### src/rtl/instr_sequencer.sv
// Program sequencer: fetches ROM words, decodes opcode/immediate and drives the ALU; handles JMP/JC/NOP/HALT.
// 3 cycles per instruction (FETCH, DECODE, EXEC); start is honoured only in IDLE or HALT.
module instr_sequencer #(
    parameter int data_width    = 8,
    parameter int op_code_width = 4,
    parameter int addr_width    = 8
) (
    input  logic                                clk,
    input  logic                                rst,
    input  logic                                start,
    output logic [addr_width-1:0]               pc_addr,
    input  logic [op_code_width+data_width-1:0] instr_in,
    input  logic                                cy,
    output logic [op_code_width-1:0]            opcode,
    output logic                                acc_ce,
    output logic [data_width-1:0]               data_out,
    output logic                                busy,
    output logic                                halted
);

    localparam int IW = op_code_width + data_width;
    localparam logic [op_code_width-1:0] OP_JMP = op_code_width'(12);
    localparam logic [op_code_width-1:0] OP_JC  = op_code_width'(13);
    localparam logic [op_code_width-1:0] OP_NOP = op_code_width'(14);

    typedef enum logic [2:0] {
        S_IDLE,
        S_FETCH,
        S_DECODE,
        S_EXEC,
        S_HALT
    } state_t;

    state_t                    r_state;
    state_t                    w_state_nxt;
    logic [addr_width-1:0]     r_pc;
    logic [addr_width-1:0]     w_pc_nxt;
    logic [addr_width-1:0]     w_pc_inc;
    logic [addr_width-1:0]     w_imm_addr;
    logic [IW-1:0]             r_ir;
    logic [IW-1:0]             w_ir_nxt;
    logic [op_code_width-1:0]  w_op;
    logic [data_width-1:0]     w_imm;
    logic                      r_armed;
    logic                      w_start;
    logic                      w_acc_ce;

    assign w_op     = r_ir[IW-1 -: op_code_width];
    assign w_imm    = r_ir[data_width-1:0];
    assign w_pc_inc = r_pc + 1'b1;

    generate
        if (data_width >= addr_width) begin : g_imm_trunc
            assign w_imm_addr = w_imm[addr_width-1:0];
        end else begin : g_imm_zext
            assign w_imm_addr = {{(addr_width - data_width){1'b0}}, w_imm};
        end
    endgenerate

    // r_armed stays low for the first edge after reset release, so a start
    // pulse coinciding with reset deassertion is dropped.
    assign w_start = start & r_armed;

    always_comb begin
        w_state_nxt = r_state;
        w_pc_nxt    = r_pc;
        w_ir_nxt    = r_ir;
        w_acc_ce    = 1'b0;
        case (r_state)
            S_IDLE, S_HALT: begin
                if (w_start) begin
                    w_pc_nxt    = '0;
                    w_state_nxt = S_FETCH;
                end
            end
            S_FETCH: begin
                w_state_nxt = S_DECODE;
            end
            S_DECODE: begin
                w_ir_nxt    = instr_in;
                w_state_nxt = S_EXEC;
            end
            S_EXEC: begin
                w_state_nxt = S_FETCH;
                if (w_op < OP_JMP) begin
                    w_acc_ce = 1'b1;
                    w_pc_nxt = w_pc_inc;
                end else if (w_op == OP_JMP) begin
                    w_pc_nxt = w_imm_addr;
                end else if (w_op == OP_JC) begin
                    w_pc_nxt = cy ? w_imm_addr : w_pc_inc;
                end else if (w_op == OP_NOP) begin
                    w_pc_nxt = w_pc_inc;
                end else begin
                    w_state_nxt = S_HALT;
                end
            end
            default: begin
                w_state_nxt = S_IDLE;
            end
        endcase
    end

    always_ff @(posedge clk or negedge rst) begin
        if (!rst) begin
            r_state <= S_IDLE;
            r_pc    <= '0;
            r_ir    <= '0;
            r_armed <= 1'b0;
        end else begin
            r_state <= w_state_nxt;
            r_pc    <= w_pc_nxt;
            r_ir    <= w_ir_nxt;
            r_armed <= 1'b1;
        end
    end

    // Every output is decoded from registers only, so reset clears them immediately.
    assign pc_addr  = r_pc;
    assign opcode   = w_op;
    assign data_out = w_imm;
    assign acc_ce   = w_acc_ce;
    assign busy     = (r_state == S_FETCH) || (r_state == S_DECODE) || (r_state == S_EXEC);
    assign halted   = (r_state == S_HALT);

endmodule

### config.mk
export PLATFORM = asap7
export DESIGN_NAME = instr_sequencer
export DESIGN_NICKNAME = d
export VERILOG_FILES = /design/src/rtl/instr_sequencer.sv
export SDC_FILE = /design/constraint.sdc
export NUM_CORES = 1
export LEC_CHECK = 0
export ABC_AREA = 1
export BUFFER_PORTS_ARGS = -buffer_cell BUFx4_ASAP7_75t_R
export CAP_MARGIN = 40
export CELL_PAD_IN_SITES_DETAIL_PLACEMENT = 1
export CELL_PAD_IN_SITES_GLOBAL_PLACEMENT = 2
export CORE_MARGIN = 1.5
export CORE_UTILIZATION = 35
export CORNER = BC
export CTS_CLUSTER_SIZE = 24
export DETAILED_ROUTE_END_ITERATION = 10
export GPL_TIMING_DRIVEN = 0
export PLACE_DENSITY_LB_ADDON = 0.08
export SLEW_MARGIN = 20
export SYNTH_ARGS = -nofsm -noshare
export SYNTH_HDL_FRONTEND = slang
export SYNTH_SLANG_ARGS = --single-unit
### constraint.sdc
# times in ps, capacitances in fF
create_clock -name clk -period 180 [get_ports clk]
set_input_delay 36 -clock clk [delete_from_list [all_inputs] [get_ports clk]]
set_output_delay 36 -clock clk [all_outputs]
set_load 0.5 [all_outputs]
==> results of run 1 <==
-- metrics by stage --
step / utilization [%] / TNS, ps / hold slack [ps]
after floorplan: - / 0 / 19.1
after global placement: 47.4 / -80.4 / 43.3
after detailed placement: 47.4 / -112 / 44.6
after CTS: 50.0 / -1.97 / 2.25
after global routing: 52.1 / -8.53 / 11.5
final: 52.1 / 0 / 12.5
-- cell usage after synthesis --
master	instances	area share [%]
AND2x2	5	2.1
AO32x1	1	0.55
AOI21x1	9	5.0
BUFx3	3	1.2
BUFx6f	1	0.69
DFFASRHQNx1	24	43
INVx1	24	5.0
INVx2	2	0.55
INVx3	1	0.35
NAND2x1	25	10
NAND2x2	1	0.69
NAND3x1	1	0.76
NOR2x1	11	4.6
NOR2x2	2	1.4
NOR3x2	1	1.4
OA21x2	13	6.3
OAI21x1	19	11
OAI22x1	2	1.4
OR2x2	2	0.83
TIEHIx1	1	0.21
XNOR2x2	1	0.76
XOR2x2	3	2.3
-- timing repair --
item	CTS	global route
setup buffers	8	11
hold buffers	0	1
cloned	1	0
hold endpoints to repair	0	1
setup endpoints to repair	23	17
pin swaps	5	5
resized for setup	9	6
-- how the worst max path moves through the flow --
stage / depth (start not counted) / slack [ps] / from / endpoint
after detailed placement: 4 / -12 / r_state[1] / pc_addr[0]
after global routing: 4 / -3 / r_state[0] / busy
after floorplan: 7 / 4 / r_state[0] / r_ir[9]
after global placement: 4 / -11 / r_state[1] / pc_addr[0]
final: 4 / 3 / r_state[1] / acc_ce
after CTS: 4 / -1 / r_ir[10] / acc_ce
-- flip-flops by register name, summed over array words and instances (netlist names) --
name and count:
r_ir 12, pc_addr 8, r_state 3, r_armed 1
-- cell type report --
type                       count  area [um2]
sequential                    24        9.10
tap                           56        1.63
multi-input combinational     96        10.5
tie                           25        1.09
clock buffer                   4       0.394
fill                         427        27.9
buffer                         3       0.467
timing repair buffer          59        5.98
inverter                      27        1.27
-- worst max-delay path, delay by kind of cell (launching register included) --
| family | cells | cell delay [ps] |
|---|---|---|
| DFF | 1 | 47 |
| buffers and inverters | 2 | 27 |
| and+or+nand+nor | 2 | 29 |
-- logic make-up (layout without fill, tap and decap cells) --
group	count (synthesis)	after routing	synth area share, %
other	1	25	0.207
and+or+nand+nor	48	48	22.1
AOI/OAI and AO/OA	44	44	23.7
buffers and inverters	31	93	7.81
xor gates and xnor gates	4	4	3.04
DFF	24	24	43.2
-- power by group --
group,total [uW],internal (uW),switching [uW]
Combinational,1050,561,485
Sequential,418,323,94.5
Clock,112,48.0,64.2
-- routing by layer --
metal / wire length [um] / vias up
M4: 37 / 21
M7: 0 / -
M3: 236 / 66
M1: - / 619
M6: 0 / 0
M2: 187 / 844
M5: 14 / 0
==> qor.log, run 1 <==
INFO  finish         area_growth_syn_to_layout=44.3%
INFO  die            rows=28
INFO  route          post_route_ant_nets=0
INFO  place          detailed_place_hpwl=367um
INFO  global_routing grtUsagem3=10.4%
INFO  timing         tightest_slew=45.9ps
INFO  power          design_power_total=1580uW
INFO  finish         final_layout_size_suffix_gt1_share=41.6%
INFO  die            pin_count=39
INFO  timing         achievable-frequency=5.64GHz
INFO  global_routing grt_pass1_vias=1,530
INFO  cts            clk_root_buffer_cell=BUFx2
INFO  status         outcome=finished clean
INFO  synthesis      post_synth_num_cell_types=22
INFO  route          via_count=1,550
INFO  setup_path     timing.rr.start=r_ir[11]
INFO  die            die_area=116um2
INFO  place          post-place-ws=-12.4ps
INFO  timing         min_period_over_period=98.6%
INFO  synthesis      yosysWarningCount=1
INFO  timing         maxSlewViolCount=0
INFO  route          drt_drc_violations_left=0
INFO  finish         diodes=0
INFO  route          routedWlPerCell=1.62um
INFO  global_routing grtUsagem2=11.8%
INFO  timing         setup_skew_after_layout=3.22ps
INFO  die            fp.coreArea=58.4um2
INFO  setup_path     path_max_fanout=4
INFO  global_routing grt_first_pass_wirelength=770um
INFO  job            drv.max_cap_violation_count=0
INFO  timing         hold_violations=0
INFO  die            die_width=10.8um
INFO  die            floorplan.initialDensity=36.1%
INFO  setup_path     critPathKind=flip-flop to output pin
INFO  route          vias_per_cell=5.27
INFO  setup_path     worstSetupEndpointType=output pin
INFO  place          gp_congestion=0.540
INFO  setup_path     cp_data_arrival_time=141ps
INFO  finish         nNetsFinal=255
INFO  cts            cts_tree=done
INFO  finish         layoutNonFillerInstCount=294
INFO  timing         final.setup.worst_slack=2.55ps
INFO  place          io_buffer_count=38
INFO  route          detail_route.first_pass.iterations=2
INFO  global_routing grt-busiest-layer=M2
INFO  synthesis      post_synthesis_instance_total=152
INFO  place          post_dp_cell_area=27.6um2
INFO  finish         leading_cell_type_in_the_layout_fill_and_taps_excluded=BUFx4
INFO  power          power_leakage=0.0169uW
INFO  synthesis      yosys_register_bits=24
INFO  setup_path     r2r_slack=8ps
INFO  die            die_h=10.8um
INFO  setup_path     startpoint_type=flip-flop
INFO  hold_path      timing.hold.worst.class=input pin to asynchronous set/reset pin
INFO  cts            clk-insertion-delay-late=37ps
INFO  finish         most-common-layout-cells=35 x BUFx4, 25 x NAND2x1, 25 x TIEHIx1, 24 x DFFASRHQNx1, 22 x INVx1
INFO  setup_path     critical-path-max-stage-delay=47ps
INFO  power          power_density=51,800nW/um2
INFO  global_routing groute.usage.overall=5.28%
INFO  place          instance_count_after_placement_with_tap_cells_included=270
INFO  timing         rsz0062_at_grt=true
INFO  timing         finalSetupViolCount=0
INFO  global_routing grt.m4_usage=2.32%
INFO  setup_path     critical_path_required=144ps
INFO  setup_path     critical_path.cell_chain=BUFx6f > NOR3x2 > AND2x4 > BUFx6f
INFO  route          drt-initial-drc-count=19
INFO  setup_path     worst_path_max_delay_cell=DFFASRHQNx1
INFO  power          ir_drop=0.00837V
INFO  setup_path     reg2reg_to=pc_addr[3]
INFO  setup_path     crit_top_cell=BUFx6f
INFO  cts            clkSlewWorstSetupHoldPaths=32ps
INFO  synthesis      syn_area=21.1um2
INFO  global_routing grt_remaining_overflow=0
INFO  setup_path     worst_r2r_path_depth=7
INFO  timing         timing.slew.headroom=85.7%
INFO  global_routing grt_max_degree=25
INFO  cts            clkSinkCount=24
INFO  finish         stdcell_area=30.4um2
INFO  timing         layout_min_cycle_time=177ps
INFO  cts            cts.path.max_buffers=2
INFO  synthesis      syn_avg_cell_area=0.139um2
INFO  cts            cts-buffers-inserted=3
INFO  synthesis      seq_total_area_yosys=43.2%
INFO  route          postRouteWirelength=475um
INFO  cts            cts-htree-levels=1
Note: power is estimated with default switching activity, not from simulation.
==> run 2, diff against run 1 <==
--- a/config.mk
+++ b/config.mk
@@ -16,7 +16,7 @@
 export CTS_CLUSTER_SIZE = 24
 export DETAILED_ROUTE_END_ITERATION = 10
 export GPL_TIMING_DRIVEN = 0
-export PLACE_DENSITY_LB_ADDON = 0.08
+export PLACE_DENSITY_LB_ADDON = 0.1
 export SLEW_MARGIN = 20
 export SYNTH_ARGS = -nofsm -noshare
 export SYNTH_HDL_FRONTEND = slang
==> qor.log, run 2 (same netlist as run 1, synthesis figures left out) <==
INFO  place          post_dp_cell_area=27.6um2
INFO  route          vias_per_cell=5.17
INFO  power          ir_drop=0.00776V
INFO  setup_path     startpoint_type=flip-flop
INFO  route          sum_of_m3_wire_segment_lengths_after_detailed_routing=239um
INFO  timing         layout_min_cycle_time=176ps
INFO  die            die_area=116um2
INFO  setup_path     critPathLaunch=r_state[0]
INFO  die            rows=28
INFO  setup_path     timing.rr.start=r_state[2]
INFO  global_routing grt_pass1_vias=1,600
INFO  global_routing grt_max_degree=25
INFO  route          m4_length=36um
INFO  finish         most-common-layout-cells=35 x BUFx4, 25 x NAND2x1, 25 x TIEHIx1, 24 x DFFASRHQNx1, 23 x INVx1
INFO  finish         area_growth_syn_to_layout=42.1%
INFO  die            fp.coreArea=58.4um2
INFO  timing         final_sum_of_negative_setup_slack=0ps
INFO  route          detail_route.first_pass.iterations=2
INFO  hold_path      timing.hold.worst.class=input pin to asynchronous set/reset pin
INFO  place          detailed_place_hpwl=371um
INFO  route          via_count=1,500
INFO  timing         hold_violations=0
INFO  finish         registers.top_by_ff_count=r_ir
INFO  route          drt-initial-drc-count=13
INFO  route          route.layer.m2.wl=182um
INFO  route          postRouteWirelength=473um
INFO  route          drt_drc_violations_left=0
INFO  timing         tightest_slew=45.5ps
INFO  setup_path     r2r_slack=5ps
INFO  finish         leading_cell_type_in_the_layout_fill_and_taps_excluded=BUFx4
INFO  finish         diodes=0
INFO  finish         largest_register_ff_count=12
INFO  setup_path     cp-endpoint=busy
INFO  timing         rsz0062_at_grt=true
INFO  cts            clkSlewWorstSetupHoldPaths=31ps
INFO  timing         setup_skew_after_layout=3.46ps
INFO  timing         whs=2.65ps
INFO  job            drv.max_cap_violation_count=0
INFO  die            pin_count=39
INFO  place          io_buffer_count=38
INFO  place          gp_congestion=0.543
INFO  finish         seq_area=9.10um2
INFO  die            die_width=10.8um
INFO  timing         timing.slew.headroom=85.8%
INFO  status         outcome=finished clean
INFO  setup_path     path_max_fanout=4
INFO  global_routing groute.usage.overall=5.30%
INFO  setup_path     worst_r2r_path_depth=7
INFO  timing         min_period_over_period=97.9%
INFO  setup_path     reg2reg_to=r_ir[3]
INFO  finish         n_fill_cell=432
INFO  timing         achievable-frequency=5.67GHz
INFO  finish         nNetsFinal=251
INFO  cts            cts-buffers-inserted=3
INFO  cts            cts-htree-levels=1
INFO  power          power_leakage=0.0163uW
INFO  die            floorplan.initialDensity=36.1%
INFO  route          routedWlPerCell=1.63um
INFO  global_routing grt_remaining_overflow=0
INFO  setup_path     critPathKind=flip-flop to output pin
INFO  global_routing grt_first_pass_wirelength=778um
INFO  setup_path     cp_data_arrival_time=140ps
INFO  setup_path     critical_path_required=144ps
INFO  route          post_route_ant_nets=0
INFO  cts            clk_root_buffer_cell=BUFx2
INFO  finish         final_layout_size_suffix_gt1_share=40.2%
INFO  power          power_density=51,900nW/um2
INFO  die            die_h=10.8um
INFO  timing         finalSetupViolCount=0
INFO  cts            clk-insertion-delay-late=37ps
INFO  cts            clkSinkCount=24
INFO  finish         stdcell_area=30.0um2
INFO  cts            cts_tree=done
INFO  timing         maxSlewViolCount=0
INFO  cts            cts.path.max_buffers=2
INFO  finish         multi_input_comb_area=10.5um2
INFO  setup_path     worstSetupEndpointType=output pin
run 2: power by group:
group	total, uW	switching, uW	internal [uW]
clock	111	63.0	47.9
combinational	1020	477	547
sequential	420	97.3	323
total	1550	637	917
run 2: stage by stage:
step | total power, uW | std cells | util (%) | setup slack (ps)
after floorplan | 1050 | 176 | - | 3.69
after global placement | 1280 | 270 | 47.4 | -9.42
after detailed placement | 1300 | 270 | 47.4 | -12.6
after CTS | 1540 | 286 | 50.5 | -0.320
after global routing | 1620 | 290 | 51.3 | -1.19
final | 1550 | 290 | 51.3 | 3.73
run 2: critical path: stages (launching register included):
cell         delay [ps]
DFFASRHQNx1          46
BUFx6f               18
NAND2x2              13
AND2x4               16
BUFx6f               11
run 2: how the worst min path moves through the flow:
stage                     from          to  slack (ps)
floorplan                  rst  pc_addr[0]          19
global placement    pc_addr[2]  pc_addr[2]          43
detailed placement  pc_addr[2]  pc_addr[2]          44
CTS                        rst  pc_addr[6]           2
global route               rst  pc_addr[3]           1
finish                     rst  pc_addr[6]           3
run 2: timing repair:
item                       CTS  global route
pin swaps                    6             5
gates resized for setup      8             3
hold buffers                 0             0
setup endpoints to repair   22             4
cloned                       1             0
setup buffers               12             4
run 2: layout make-up:
type / instances / share of cell area, %
multi-input cells: 96 / 35.0
well taps: 56 / 5.45
flip-flops and latches: 24 / 30.4
plain buffers: 3 / 1.07
tie cells: 25 / 3.65
clock buffers: 4 / 1.31
repair buffers: 55 / 18.9
inverters: 27 / 4.18
run 2: routing by layer:
layer	GRT usage [%]	part of all wire, %	up-vias
M1	-	-	611
M2	10.9	38	805
M5	1.33	3.2	0
M3	11.3	51	65
M6	0	0	0
M7	0	0	-
M4	2.17	7.6	19
